<file path="config.mk">
export PLATFORM = ihp-sg13g2
export DESIGN_NAME = audio_i2s_tx
export DESIGN_NICKNAME = d
export VERILOG_FILES = /design/src/rtl/audio_i2s_tx.sv
export SDC_FILE = /design/constraint.sdc
export NUM_CORES = 1
export LEC_CHECK = 0
export CORE_UTILIZATION = 56
export DETAILED_ROUTE_END_ITERATION = 10
export DONT_BUFFER_PORTS = 1
export GPL_TIMING_DRIVEN = 0
export PLACE_DENSITY = 0.79
export SETUP_SLACK_MARGIN = 0.4
export SYNTH_ARGS = -nofsm -noshare
export SYNTH_HDL_FRONTEND = slang
export SYNTH_SLANG_ARGS = --single-unit
</file>
<file path="constraint.sdc">
create_clock -name clk -period 1.6 [get_ports clk]
set_input_delay 0.08 -clock clk [delete_from_list [all_inputs] [get_ports clk]]
set_output_delay 0.08 -clock clk [all_outputs]
set_load 0.005 [all_outputs]
</file>
<file path="src/rtl/audio_i2s_tx.sv">
// Purpose     : serialise signed stereo PCM into an I2S stream (sclk, lrck, MSB-first data).
// Latency     : a sample loaded into an empty hold before a frame boundary (FB) has its left MSB on
//               audio_dac 1+MCLK_DIV clk cycles after that FB.
// Backpressure: none. There is a one-entry hold buffer. An unconsumed hold that is overwritten pulses overrun.
//               A frame that starts with the hold empty repeats the last sample and pulses underrun.
//
// Ports:
//   clk                 audio clock; the same clock also serves as the DAC master clock
//   reset               asynchronous, active-high; every counter, buffer and output clears to 0
//   sample_l/sample_r   two's complement PCM words, captured on a sample_valid strobe
//   sample_valid        1-cycle capture strobe
//   mute                sampled at each frame boundary; when latched high the next frame is silent
//   audio_sclk          bit clock = clk / MCLK_DIV
//   audio_lrck          0 = left slot, 1 = right slot
//   audio_dac           serial data. Slot bit 0 is 0, bits 1..SAMPLE_WIDTH carry the word MSB first,
//                       and the remaining slot bits are 0
//   frame_start         1-cycle pulse in the first cycle of every frame
//   overrun/underrun    1-cycle event pulses; they are not sticky
module audio_i2s_tx #(
    parameter int SAMPLE_WIDTH = 16,
    parameter int SLOT_BITS    = 32,
    parameter int MCLK_DIV     = 4
) (
    input  logic                    clk,
    input  logic                    reset,
    input  logic [SAMPLE_WIDTH-1:0] sample_l,
    input  logic [SAMPLE_WIDTH-1:0] sample_r,
    input  logic                    sample_valid,
    input  logic                    mute,
    output logic                    audio_sclk,
    output logic                    audio_lrck,
    output logic                    audio_dac,
    output logic                    frame_start,
    output logic                    overrun,
    output logic                    underrun
);

    // ------------------------------------------------------------------
    // Derived widths and constants
    // ------------------------------------------------------------------
    localparam int DIV_W  = (MCLK_DIV > 2) ? $clog2(MCLK_DIV) : 1;
    localparam int SLOT_W = (SLOT_BITS > 2) ? $clog2(SLOT_BITS) : 1;
    localparam int CNT_W  = SLOT_W + 1;           // bit position within a full L+R frame
    localparam int KX_W   = SLOT_W + 1;           // slot index widened by one bit for subtraction
    localparam int IDX_W  = (SAMPLE_WIDTH > 1) ? $clog2(SAMPLE_WIDTH) : 1;

    localparam logic [DIV_W-1:0] DIV_MAX  = DIV_W'(MCLK_DIV - 1);
    localparam logic [DIV_W-1:0] DIV_HALF = DIV_W'(MCLK_DIV / 2);
    localparam logic [CNT_W-1:0] CNT_MAX  = '1;   // 2*SLOT_BITS is a power of two
    localparam logic [KX_W-1:0]  SW_EXT   = KX_W'(SAMPLE_WIDTH);

    typedef struct packed {
        logic [SAMPLE_WIDTH-1:0] l;
        logic [SAMPLE_WIDTH-1:0] r;
    } stereo_t;

    // ------------------------------------------------------------------
    // State
    // ------------------------------------------------------------------
    logic [DIV_W-1:0] div_q,        div_d;
    logic [CNT_W-1:0] bit_cnt_q,    bit_cnt_d;
    logic             sclk_q,       sclk_d;
    logic             lrck_q,       lrck_d;
    logic             dac_q,        dac_d;
    logic             frame_start_q, frame_start_d;
    logic             overrun_q,    overrun_d;
    logic             underrun_q,   underrun_d;
    stereo_t          hold_q,       hold_d;
    logic             hold_full_q,  hold_full_d;
    stereo_t          act_q,        act_d;
    logic             mute_q,       mute_d;

    // Combinational helpers
    logic                    wrap;       // last clk of an sclk period
    logic                    fb;         // last clk of the whole frame
    stereo_t                 in_word;
    logic [SLOT_W-1:0]       k;          // bit index inside the current slot
    logic [KX_W-1:0]         k_ext;
    logic                    k_in_word;
    logic [IDX_W-1:0]        word_idx;
    logic [SAMPLE_WIDTH-1:0] chan_word;
    logic                    dac_bit;

    // ------------------------------------------------------------------
    // Timing chain: clk -> sclk period -> slot bit -> frame
    // ------------------------------------------------------------------
    always_comb begin
        wrap      = (div_q == DIV_MAX);
        div_d     = wrap ? '0 : div_q + DIV_W'(1);
        fb        = wrap && (bit_cnt_q == CNT_MAX);
        // Wraps naturally from CNT_MAX back to 0.
        bit_cnt_d = wrap ? bit_cnt_q + CNT_W'(1) : bit_cnt_q;

        // sclk is high for the upper half of the divider count. Data moves on the
        // divider wrap, which is half a bit period away from the sclk rising edge.
        sclk_d    = (div_q >= DIV_HALF);
        lrck_d    = bit_cnt_d[CNT_W-1];
    end

    // ------------------------------------------------------------------
    // Hold buffer / active word management
    // ------------------------------------------------------------------
    always_comb begin
        in_word.l     = sample_l;
        in_word.r     = sample_r;

        hold_d        = hold_q;
        hold_full_d   = hold_full_q;
        act_d         = act_q;
        mute_d        = mute_q;
        overrun_d     = 1'b0;
        underrun_d    = 1'b0;
        frame_start_d = fb;

        if (fb) begin
            mute_d = mute;
            if (hold_full_q) begin
                // The buffered sample goes on air. A coincident new sample refills the hold.
                act_d = hold_q;
                if (sample_valid) begin
                    hold_d      = in_word;
                    hold_full_d = 1'b1;
                end else begin
                    hold_full_d = 1'b0;
                end
            end else if (sample_valid) begin
                // The hold is empty, so a coincident sample goes on air directly.
                act_d = in_word;
            end else begin
                // Nothing is queued, so the previous sample repeats.
                underrun_d = 1'b1;
            end
        end else if (sample_valid) begin
            overrun_d   = hold_full_q;
            hold_d      = in_word;
            hold_full_d = 1'b1;
        end
    end

    // ------------------------------------------------------------------
    // Serial data. Selection uses next-state values so that the bit registered on a
    // wrap belongs to the slot position that starts in the following cycle.
    // ------------------------------------------------------------------
    always_comb begin
        k         = bit_cnt_d[SLOT_W-1:0];
        k_ext     = {1'b0, k};
        k_in_word = (k != '0) && (k_ext <= SW_EXT);
        word_idx  = IDX_W'(SW_EXT - k_ext);
        chan_word = bit_cnt_d[CNT_W-1] ? act_d.r : act_d.l;
        dac_bit   = k_in_word && !mute_d && chan_word[word_idx];
        dac_d     = wrap ? dac_bit : dac_q;
    end

    // ------------------------------------------------------------------
    // Registers
    // ------------------------------------------------------------------
    always_ff @(posedge clk or posedge reset) begin
        if (reset) begin
            div_q         <= '0;
            bit_cnt_q     <= '0;
            sclk_q        <= 1'b0;
            lrck_q        <= 1'b0;
            dac_q         <= 1'b0;
            frame_start_q <= 1'b0;
            overrun_q     <= 1'b0;
            underrun_q    <= 1'b0;
            hold_q        <= '0;
            hold_full_q   <= 1'b0;
            act_q         <= '0;
            mute_q        <= 1'b0;
        end else begin
            div_q         <= div_d;
            bit_cnt_q     <= bit_cnt_d;
            sclk_q        <= sclk_d;
            lrck_q        <= lrck_d;
            dac_q         <= dac_d;
            frame_start_q <= frame_start_d;
            overrun_q     <= overrun_d;
            underrun_q    <= underrun_d;
            hold_q        <= hold_d;
            hold_full_q   <= hold_full_d;
            act_q         <= act_d;
            mute_q        <= mute_d;
        end
    end

    assign audio_sclk  = sclk_q;
    assign audio_lrck  = lrck_q;
    assign audio_dac   = dac_q;
    assign frame_start = frame_start_q;
    assign overrun     = overrun_q;
    assign underrun    = underrun_q;

endmodule
</file>
Word level (Yosys, flattened, before mapping). Cells that the tools add are included.

Output and inout port bits: 6. Word-level logic and storage cells: 51. Register bits after elaboration: 80. Input bits: 36.

Add/subtract/negate cells: 3. Equality and inequality tests: 3. Muxes and demuxes: 21. Reduce and logical (&&, ||, !) cells: 7. Order comparisons: 3.

Operators with widths (number): two-way mux 32 bit (6); two-way mux 16 bit (1); two-way mux 1 bit (11); adder 6 x 1 -> 6 bit, second input constant (1); equality test 6 bit, second input constant (1); two-way mux 6 bit (1); less-or-equal comparator 5 bit, second input constant (1); less-than comparator 4 x 5 -> 1 bit, second input constant (1); nonzero test 5 bit (1); binary-select mux 1 bit (select 4 bit) (1); logical AND 1 bit (4); subtractor 1 x 4 -> 4 bit, first input constant (1); adder 2 x 1 -> 2 bit, second input constant (1); equality test 2 bit, second input constant (1); greater-or-equal comparator 2 bit, second input constant (1); two-way mux 2 bit (1); != test 2 x 1 -> 1 bit, second input constant (1); nonzero test 2 bit (1); zero test 1 bit (1).

Longest topological paths before layout. Gate-level depths: netlist of the first run.

Depth in word-level cells: 7. Gate-level depth with buffers: 11. Gate-level depth less buffers: 8.

Least setup slack after synthesis of the first run. Ideal clock, no wire load.

Path type: register to register. Start: reg bit_cnt_q[2]. End: reg dac_q (netlist: audio_dac). Setup slack: 0.195 ns. Period minus slack after synthesis: 1.405 ns. Path buffers: 2. Required time: 1.483 ns. Stages on the path, launching flop included: 11. Data arrival time: 1.289 ns. Library setup time: 0.117 ns. Cell sequence: dfrbpq_1 > and4_1 > buf_2 > and3_1 > xnor2_1 > inv_1 > buf_2 > nor4_1 > o21ai_1 > a221oi_1 > a21o_1.

Elaborated cells between the ends (all ways): 16. Classes of those cells: add/sub: 2; order compare: 1; eq/ne: 1; mux: 6; reduce/logical: 6.

RTL lines: start: declaration (RTL line 61) `logic [CNT_W-1:0] bit_cnt_q, bit_cnt_d;`; start signal: assignment (RTL line 173) `bit_cnt_q <= bit_cnt_d;`; adder 6 x 1 -> 6 bit (RTL line 92) `bit_cnt_d = wrap ? bit_cnt_q + CNT_W'(1) : bit_cnt_q;`; two-way mux 6 bit (RTL line 92); named net bit_cnt_d[5] (RTL line 61); two-way mux 16 bit (RTL line 149) `chan_word = bit_cnt_d[CNT_W-1] ? act_d.r : act_d.l;`; binary-select mux 1 bit (select 4 bit) (RTL line 150) `dac_bit = k_in_word && !mute_d && chan_word[word_idx];`; two-way mux 1 bit (implied by the code) (RTL line 150); logical AND 1 bit (RTL line 150); end signal: assignment (RTL line 163) `dac_q <= 1'b0;`; end signal: assignment (RTL line 176) `dac_q <= dac_d;`; end: declaration (RTL line 64) `logic dac_q, dac_d;`.

The timed path passes the listed nets, and every way through them passes these cells. The select of a mux whose other input is x is not followed. A chain may end at the register's enable or synchronous reset.

Worst setup path in the final report of the first run.
Start: reg bit_cnt_q[0]. End: reg dac_q (netlist: audio_dac).

Longest elaborated chain between the ends: 7. Elaborated cells between the ends (all ways): 16. Classes of those cells: add/sub: 2; order compare: 1; eq/ne: 1; mux: 6; reduce/logical: 6.

RTL lines (RTL line): parallel branches: the longest is 6 deep, another holds adder 6 x 1 -> 6 bit; logical AND 1 bit (*) (150).

Every way passes the cells marked *. The select of a mux whose other input is x is not followed.

==> results of run 1 <==
==> tightest hold or removal path: cells and delay by family <==
family | cells | cell delay, ns
AO/OA/AOI/OAI | 1 | 0.09
AND/OR/NAND/NOR | 2 | 0.15
==> power breakdown <==
part,switching [uW],internal (uW),total (uW)
combinational,121,175,296
sequential,39.9,2650,2690
clock,590,855,1440
total,751,3680,4430
==> final timing paths <==
kind / startpoint / cells past startpoint / slack [ns] / endpoint
worst min-delay path: sample_l[10] / 3 / 0.05 / act_q[26]
max in group asynchronous: reset / 4 / 0.91 / act_q[10]
worst min register to register: div_q[1] / 0 / 0.22 / audio_sclk
min in group asynchronous: reset / 2 / 0.08 / overrun
worst max register to register: bit_cnt_q[0] / 8 / -0.17 / audio_dac
worst max-delay path: bit_cnt_q[0] / 8 / -0.17 / audio_dac
==> registers in the layout (all words and copies together) (netlist names) <==
signal,cells
act_q,32
mute_q,1
audio_sclk,1
frame_start,1
hold_full_q,1
div_q,2
hold_q,32
bit_cnt_q,6
underrun,1
audio_dac,1
overrun,1
==> kinds of logic (layout without fill, tap and decap cells) <==
family | Yosys count | in the layout | share of synthesized area
compound gates | 109 | 109 | 0.1516
xor+xnor | 6 | 6 | 0.01189
buf+inv | 49 | 209 | 0.05151
flops | 79 | 79 | 0.5282
mux | 35 | 35 | 0.08667
simple gates | 129 | 129 | 0.1701
==> cell type report <==
class                   instances  area, sq um  area share
inverters                      18        107.1     0.01017
flip-flops and latches         79         3885      0.3690
plain buffers                  31        635.0     0.06032
repair buffers                128         2190      0.2080
clock buffers                  31        493.5     0.04688
clock inverters                 1        5.443   0.0005171
multi-input cells             279         3211      0.3051
==> placed cells by master (no fill, tap or decap), types with 3 or more instances in the layout <==
cell / Yosys / final
and4_1: 3 / 3
dfrbpq_1: 79 / 71
a21oi_1: 19 / 12
dlygate4sd3_1: 0 / 35
a21o_1: 5 / 5
or2_1: 7 / 7
a21oi_2: 0 / 7
nand2_1: 19 / 18
buf_2: 8 / 19
or4_1: 7 / 7
and2_1: 16 / 16
dfrbpq_2: 0 / 8
a22oi_1: 43 / 43
mux2_1: 35 / 34
nand2b_1: 4 / 4
nor2_1: 17 / 15
buf_1: 19 / 65
xnor2_1: 5 / 5
o21ai_1: 37 / 37
nand3_1: 4 / 4
nor4_2: 0 / 5
nor3_2: 1 / 4
nor4_1: 11 / 6
a221oi_1: 5 / 5
inv_1: 17 / 16
nand4_1: 20 / 20
nor3_1: 10 / 7
buf_16: 0 / 23
and3_1: 3 / 3
buf_8: 1 / 40
buf_4: 3 / 8
==> layer usage <==
metal,share of wire,up-vias,track usage
Metal2,0.48,2089,0.3085
Metal3,0.40,378,0.1627
Metal4,0.12,2,0.01093
Metal5,0.000046,-,0
Metal1,-,1888,-
==> stage by stage <==
step / TNS (ns) / cells / total power [uW] / instance area (sq um)
finish: -1.090 / 567 / 4428 / 10530
global route: -4.651 / 567 / 4534 / 10530
CTS: 0 / 545 / 4344 / 9936
detailed placement: -6.824 / 449 / 2871 / 7800
global placement: -0.1432 / 407 / 2850 / 7495
floorplan: 0 / 407 / 2819 / 7495
==> timing repair <==
action / 4_1_cts / 5_1_grt
hold endpoints to repair: 59 / 1
resized for setup: 102 / 44
setup endpoints to repair: 71 / 68
setup buffers: 30 / 21
gates cloned: 0 / 0
pin swaps: 23 / 30
hold buffers: 34 / 1
==> metrics.cfg, run 1 <==
[status]
outcome = complete, but fails checks
violations = fanout limit, setup timing

[yosys]
avgSynthCellArea_sq_um = 18.01
synth_commonest_cells = 79 x dfrbpq_1, 43 x a22oi_1, 37 x o21ai_1
synth_top_area_frac = 0.5282
yosysWarnings = 1
synth_area_leaders = dfrbpq_1 53%, mux2_1 8.7%, a22oi_1 6.4%
yosysTopAreaCell = dfrbpq_1
postSynthCellCount = 407
synth_cell_types = 32
synthMostInstantiatedCell = dfrbpq_1
synth-main-ff-cell = dfrbpq_1
synth_area_sq_um = 7328
ys_ff_latch = 79
synth_fp_nets = 443
ys_seq_area_frac = 0.5282

[cts]
cts_sinks = 79
path_clk_slew_ns = 0.04
cts_buffers = 17
cts_buffer_depth = 2
cts_tree = done
clk_latency_ns = 0.34
cts_max_level = 4
cts_root_buf = buf_4

[timing]
period_needed_ns = 1.774
slew_headroom = 0.8738
final_hold_viol_count = 0
holdWs_ns = 0.04836
drv_fanout = 1
slew_violations = 0
min_period_over_period = 1.109
fin_ws_ns = -0.1739
skew_ns = 0.006245
finalSetupViolCount = 32
max_clock_freq_mhz = 563.7
rsz0062_at_grt = true
worst_pin_slew_ns = 0.3165

[cells_and_area]
final_core_util = 0.8442
antenna_cells = 0
nFillCells = 347
drive_gt1_frac = 0.2169
nets = 590
area.growth.synth_to_final_pct = 43.65

[routing]
drt-wirelength-per-cell_um = 38.28
vias = 4357
remaining_drc_errors = 0
wl_metal4_um = 2689
first_iter_violations = 502
via_per_inst = 7.684
routed_wl_um = 21700
first_pass_iters = 4
antenna_left = 0
metal2Wirelength_um = 10390
wl_metal3_um = 8625

[die]
core-area_sq_um = 12470
start_util = 0.5877
die_x_um = 149.4
chipHeight_um = 149.4
rows = 29
ios = 42
design.die.area_sq_um = 22320
taps = 0

[global_route]
antenna_found_initial = 0
grtUsageTotal = 0.1161
grt_pass1_vias = 3949
grt_pass1_wl_um = 28550
grt_max_degree = 17
overflow = 0

[setup_path]
worstSetupPathType = reg2reg
end_kind = register
slowest_stage = nor4_1
crit_family = compound AO/OA/AOI/OAI gates
slowest_delay_ns = 0.28
path_cells = buf_1, buf_1, xnor2_1, or3_1, nor4_1, o21ai_1, a221oi_1, a21o_1
cp_max_fo = 8
path_buf_inv = 2
required_ns = 1.83
start_kind = register
arrival_ns = 2.00
crit_path_frequent_cell = buf_1

[placed_design]
place_congestion = 0.4909
pre_cts_ws_ns = -0.4352
detailed_place_hpwl_um = 12100
io_buffers = 0

[power_and_ir_drop]
power_density_nw_per_um2 = 420.6
p_leak_uw = 0.2508
ir_worst_vdd_uv = 3929

[hold_path]
hold_path_class = in2reg

[flow_run]
maxCapViolations = 0

Power figures use the tool's default switching activity.
==> run 2: changes to the inputs <==
Settings changed: CORE_UTILIZATION 56 to 62, HOLD_SLACK_MARGIN from default to 0.12, PLACE_DENSITY 0.79 to 0.83.
Clock period 1.6 ns to 1.7 ns, I/O delays scaled along.
==> run 2 against run 1 <==
  * The run still ends with fanout limit, setup timing unresolved
  * Clock power decreased by 5%
  * Register-to-register slack improved by 0.12 ns
  * Non-clock buffer count rose by 6
  * Flip-flop and latch count stayed put
  * Via count up 1.4%
  * Hold slack better by 0.13 ns
  * Combinational power is 6.8% lower
  * Final cell count increased by 1.1%
  * Count of clock-buffer cells in the layout did not move
  * Worst setup slack improved by 0.12 ns
  * Critical endpoint unchanged
  * Largest cell class unchanged
==> metrics.cfg, run 2 (same netlist as run 1, synthesis figures left out) <==
[global_route]
overflow = 0  ; unchanged
grt_max_degree = 17  ; unchanged
grt.busiest_layer = Metal2
antenna_found_initial = 0  ; unchanged
grt_pass1_wl_um = 29860  ; +4.6%
gr-usage-metal3 = 0.1856  ; +0.02290
grt_util_metal2 = 0.3549  ; +0.04644
use_metal4 = 0.01538  ; +0.004453
grt_pass1_vias = 4100  ; +3.8%
grtUsageTotal = 0.1336  ; +0.01756

[cts]
cts_root_buf = buf_4
cts_max_level = 4  ; unchanged
clk_latency_ns = 0.34  ; about the same
path_clk_slew_ns = 0.04  ; about the same
cts_sinks = 79  ; unchanged
cts_buffer_depth = 2  ; unchanged
cts_buffers = 17  ; unchanged
cts_tree = done

[timing]
period_needed_ns = 1.750  ; -0.02360 ns
max_clock_freq_mhz = 571.3  ; +1.3%
holdWs_ns = 0.1755  ; +0.1272 ns
drv_fanout = 1  ; unchanged
skew_ns = 0.005844  ; -0.0004012 ns
worst_pin_slew_ns = 0.3506  ; +0.03409 ns
fin_ws_ns = -0.05035  ; +0.1236 ns
slew_headroom = 0.8602  ; -0.01360
slew_violations = 0  ; unchanged
rsz0062_at_grt = true
finalSetupViolCount = 1  ; -97%
final_hold_viol_count = 0  ; unchanged
min_period_over_period = 1.030  ; -0.07910

[hold_path]
min_to = act_q[20]
hold_path_class = in2reg
holdPathStages = 3  ; unchanged
min_from = sample_valid

[routing]
via_per_inst = 7.712  ; +0.36%
first_iter_violations = 483  ; -3.8%
routed_wl_um = 20410  ; -6.0%
remaining_drc_errors = 0  ; unchanged
drt-wirelength-per-cell_um = 35.61  ; -7.0%
antenna_left = 0  ; unchanged
first_pass_iters = 5  ; +1
vias = 4419  ; +1.4%

[placed_design]
io_buffers = 0  ; unchanged
place_congestion = 0.4686  ; -4.5%
placed_area_sq_um = 7715  ; -1.1%
pre_cts_ws_ns = -0.4246  ; +0.01058 ns
detailed_place_hpwl_um = 11720  ; -3.2%

[die]
chipHeight_um = 143.7  ; -3.8%
die_x_um = 143.7  ; -3.8%
ios = 42  ; unchanged
taps = 0  ; unchanged
start_util = 0.6411  ; +0.05345
core-area_sq_um = 11430  ; -8.3%
rows = 28  ; -3.4%
design.die.area_sq_um = 20660  ; -7.5%

[cells_and_area]
final_cell_area_sq_um = 10200  ; -3.1%
antenna_cells = 0  ; unchanged
area.growth.synth_to_final_pct = 39.19
final_core_util = 0.8924  ; +0.04821
nets = 596  ; +1.0%
layout_common_cells = 78 x buf_1, 74 x dfrbpq_1, 43 x a22oi_1, 42 x buf_8, 37 x o21ai_1
final_common_cell = buf_1
reg_top3 = act_q (32), hold_q (32), bit_cnt_q (6)
drive_gt1_frac = 0.1815  ; -0.03543

[power_and_ir_drop]
power.total_uw = 4168  ; -5.9%
power_frac_clock = 0.328  ; +0.002
sw_frac_of_total = 0.1700  ; +0.0005143
p_int_uw = 3459  ; -5.9%
power_switching_uw = 708.6  ; -5.6%
ir_worst_vdd_uv = 7220  ; +84%
p_seq_frac = 0.606  ; about the same
combinationalPowerShare = 0.066  ; about the same
p_leak_uw = 0.1992  ; -21%
power_density_nw_per_um2 = 408.6  ; -2.9%

[setup_path]
end_kind = register
start_kind = register
cp_max_fo = 4  ; -4
regToRegSetupSlack_ns = -0.05  ; +0.12 ns
reg2reg_from = div_q[0]
required_ns = 1.92  ; +0.09 ns
arrival_ns = 1.97  ; -0.03 ns
worstSetupPathType = reg2reg
reg2reg_to = audio_dac
rr_worst_depth = 13  ; +5

[status]
violations = fanout limit, setup timing
outcome = complete, but fails checks

[flow_run]
maxCapViolations = 0  ; unchanged

[run 2: changes by cell type in the layout (fill, tap and decap cells not counted), sizes merged]
cell	previous run	this run
buf	155	161
[run 2: routing by layer]
layer	wire length, um	vias to the layer above	share of wire
Metal1	-	1887	-
Metal2	9548	2111	0.47
Metal3	8081	406	0.40
Metal4	2692	15	0.13
Metal5	84	-	0.0041
[run 2: power groups by stage]
stage	logic [uW]	clock network, uW	registers, uW
after floorplan	110	0	2530
after global placement	129	0	2540
after detailed placement	147	0	2540
after CTS	246	1330	2520
after global routing	291	1440	2530
final	276	1370	2530
[run 2: worst max-delay path, cell delays in order (launching register included)]
cell and delay (ns):
dfrbpq_2 0.19, buf_8 0.07, buf_8 0.06, and2_1 0.09, buf_8 0.08, and3_1 0.14, xnor2_1 0.15, inv_2 0.07
buf_8 0.09, buf_16 0.07, a221oi_1 0.22, nor4_2 0.10, a221oi_1 0.18, a21o_1 0.11
[run 2: worst max path at each step]
stage,from,to
finish,div_q[0],audio_dac
global placement,bit_cnt_q[3],audio_dac
floorplan,div_q[1],audio_dac
global route,div_q[0],audio_dac
CTS,div_q[0],audio_dac
detailed placement,hold_full_q,hold_q[6]
[run 2: through the flow]
step	instances	setup TNS [ns]
after floorplan	407	0
after global placement	407	-0.03575
after detailed placement	448	-9.983
after CTS	563	0
after global routing	573	-0.1344
final	573	-0.05035
[run 2: what timing repair did]
item                                    in CTS  in global routing
hold buffers                                35                  0
resized for setup                           91                 29
pin swaps                                   21                 13
endpoints found under the hold margin       65                  0
setup buffers                               48                 10
endpoints found under the setup margin      67                 64
[run 2: cell type report]
type,instances,area [sq um]
Fill cell,272,1230
Clock buffer,31,493.5
Multi-Input combinational cell,279,3141
Buffer,31,613.3
Sequential cell,79,3879
Clock inverter,1,5.443
Inverter,18,108.9
Timing Repair Buffer,134,1960
==> run 3: changes to the inputs <==
Settings changed: CORE_UTILIZATION 62 to 67, PLACE_DENSITY 0.83 to 0.88.
Clock period 1.7 ns to 2.1 ns, I/O delays scaled along.
==> run 3 against run 2 <==
  * The flow finishes with violations (fanout limit)
  * Largest cell class unchanged
  * Register-to-register slack improved by 0.43 ns
  * Highest routed layer unchanged
  * Power fell by 24%
  * Sequential share of layout area rose by 4.6 points
  * Largest power group unchanged
  * Flip-flop and latch count did not move
  * Clock power fell by 30%
  * Utilization fell by 3.6 points
  * Critical path type unchanged
  * Global-route usage fell by 1.6 points
  * Maximum frequency rose by 1.8%
==> metrics.cfg, run 3 (same netlist as run 1, synthesis figures left out) <==
[routing]
antenna_left = 0  ; unchanged
via_per_inst = 7.721  ; +0.12%
drt-wirelength-per-cell_um = 32.88  ; -7.7%
first_pass_iters = 4  ; -1
vias = 4015  ; -9.1%
first_iter_violations = 389  ; -19%
routed_wl_um = 17100  ; -16%
remaining_drc_errors = 0  ; unchanged

[global_route]
grt_max_degree = 17  ; unchanged
antenna_found_initial = 0  ; unchanged
overflow = 0  ; unchanged
grtUsageTotal = 0.1173  ; -0.01632
grt_pass1_vias = 3680  ; -10%
grt_pass1_wl_um = 25660  ; -14%

[setup_path]
worstSetupPathType = reg2reg
slowest_stage = dfrbpq_2
rr_worst_depth = 11  ; -2
end_kind = register
required_ns = 2.32  ; +0.40 ns
arrival_ns = 1.94  ; -0.03 ns
cp_max_fo = 8  ; +4
reg2reg_from = div_q[0]
start_kind = register
critPathLaunch = div_q[0]
path_cells = buf_8, buf_16, nand4_1, buf_4, buf_4, o21ai_1, nand4_1, and3_1, nor4_1, a221oi_1, a21o_1
slowest_delay_ns = 0.19  ; -0.03 ns

[placed_design]
io_buffers = 0  ; unchanged
place_congestion = 0.4882  ; +4.2%
detailed_place_hpwl_um = 11620  ; -0.85%
pre_cts_ws_ns = 0.01425  ; +0.4389 ns
placed_area_sq_um = 7626  ; -1.2%

[timing]
slew_headroom = 0.8874  ; +0.02725
finalSetupViolCount = 0  ; -1
fin_ws_ns = 0.3814  ; +0.4317 ns
rsz0062_at_grt = true
max_clock_freq_mhz = 581.9  ; +1.8%
period_needed_ns = 1.719  ; -0.03173 ns
final_hold_viol_count = 0  ; unchanged
drv_fanout = 1  ; unchanged
min_period_over_period = 0.8184  ; -0.2112
slew_violations = 0  ; unchanged
setup_tns_ns = 0  ; +0.05035 ns
worst_pin_slew_ns = 0.2823  ; -0.06833 ns
skew_ns = 0.007401  ; +0.001558 ns

[cells_and_area]
nets = 557  ; -6.5%
final_common_cell = dfrbpq_1
layout_common_cells = 76 x dfrbpq_1, 53 x buf_1, 43 x a22oi_1, 37 x o21ai_1
drive_gt1_frac = 0.1365  ; -0.04496
antenna_cells = 0  ; unchanged
multi_input_area_sq_um = 3144  ; +0.12%
nFillCells = 315  ; +16%
final_cell_area_sq_um = 9099  ; -11%
register_area_sq_um = 3876  ; about the same
area.growth.synth_to_final_pct = 24.16
final_core_util = 0.8559  ; -0.03643
reg_top3 = act_q (32), hold_q (32), bit_cnt_q (6)

[hold_path]
hold_path_class = in2reg
holdPathStages = 3  ; unchanged
min_from = sample_l[2]

[cts]
path_clk_slew_ns = 0.03  ; about the same
clk_latency_ns = 0.34  ; about the same
cts_buffer_depth = 2  ; unchanged
cts_root_buf = buf_4
cts_sinks = 79  ; unchanged
cts_max_level = 4  ; unchanged
cts_buffers = 17  ; unchanged
cts_tree = done

[flow_run]
maxCapViolations = 0  ; unchanged

[power_and_ir_drop]
power_density_nw_per_um2 = 348.8  ; -15%
power_switching_uw = 480.4  ; -32%
p_leak_uw = 0.1851  ; -7.1%
combinationalPowerShare = 0.055  ; -0.011
p_seq_frac = 0.644  ; +0.038
sw_frac_of_total = 0.1514  ; -0.01864
power_frac_clock = 0.301  ; -0.027
p_int_uw = 2693  ; -22%
ir_worst_vdd_uv = 3988  ; -45%

[die]
chipHeight_um = 139.6  ; -2.9%
design.die.area_sq_um = 19480  ; -5.7%
taps = 0  ; unchanged
start_util = 0.6894  ; +0.04826
rows = 27  ; -3.6%
core-area_sq_um = 10630  ; -7.0%
ios = 42  ; unchanged
die_x_um = 139.6  ; -2.9%

[status]
violations = fanout limit
outcome = complete, but fails checks

[run 3: cell types whose count changed in the layout (fill, tap and decap cells not counted), moves of 2 or more]
cell and change:
buf_4 +10, nor4_2 +3, nor4_1 -3, nor3_1 +2, dfrbpq_2 -2, nor2_1 +2, nor3_2 -2, buf_2 -8
buf_1 -25, buf_8 -17, dfrbpq_1 +2, nor2_2 -2, buf_16 -13
[run 3: area by class of cell]
cell class                      instances  area share
Sequential cell                        79      0.4259
Timing Repair Buffer                   95      0.1354
Clock inverter                          1   0.0005982
Inverter                               18     0.01176
Multi-Input combinational cell        279      0.3456
Clock buffer                           17     0.04307
Buffer                                 31     0.03769
[run 3: worst max-delay path, delay by kind of cell (launching register included)]
family | cells | cell delay, ns
flops | 1 | 0.19
simple gates | 4 | 0.65
compound gates | 3 | 0.38
buf+inv | 4 | 0.38
[run 3: stage by stage]
stage | total power, uW | cells | hold WS (ns)
2_1_floorplan | 2143 | 407 | 0.2118
3_3_place_gp | 2168 | 407 | 0.2138
3_5_place_dp | 2176 | 448 | 0.2184
4_1_cts | 3165 | 506 | 0.1204
5_1_grt | 3257 | 520 | 0.1597
6_report | 3174 | 520 | 0.1579
[run 3: what timing repair did]
action / CTS / global route
setup buffers: 5 / 14
hold endpoints to repair: 63 / 0
resized for setup: 34 / 30
gates cloned: 0 / 0
pin swaps: 4 / 12
hold buffers: 35 / 0
setup endpoints to repair: 51 / 40
[run 3: layer usage]
layer   wire, um  global-route usage
Metal5        32                   0
Metal4      1948            0.008623
Metal3      6810              0.1627
Metal2      8305              0.3188
[run 3: worst paths after layout]
kind / slack [ns] / end
worst max-delay path: 0.38 / audio_dac
worst min-delay path: 0.16 / act_q[18]
worst max register to register: 0.38 / audio_dac
worst min register to register: 0.24 / audio_sclk
max in group asynchronous: 0.80 / act_q[6]
min in group asynchronous: 0.45 / hold_q[5]
[run 3: power groups by stage]
stage | sequential [uW] | clock [uW] | combinational, uW
after floorplan | 2050 | 0 | 88.5
after global placement | 2070 | 0 | 103
after detailed placement | 2060 | 0 | 117
after CTS | 2040 | 954 | 169
after global routing | 2050 | 1020 | 189
final | 2040 | 954 | 175
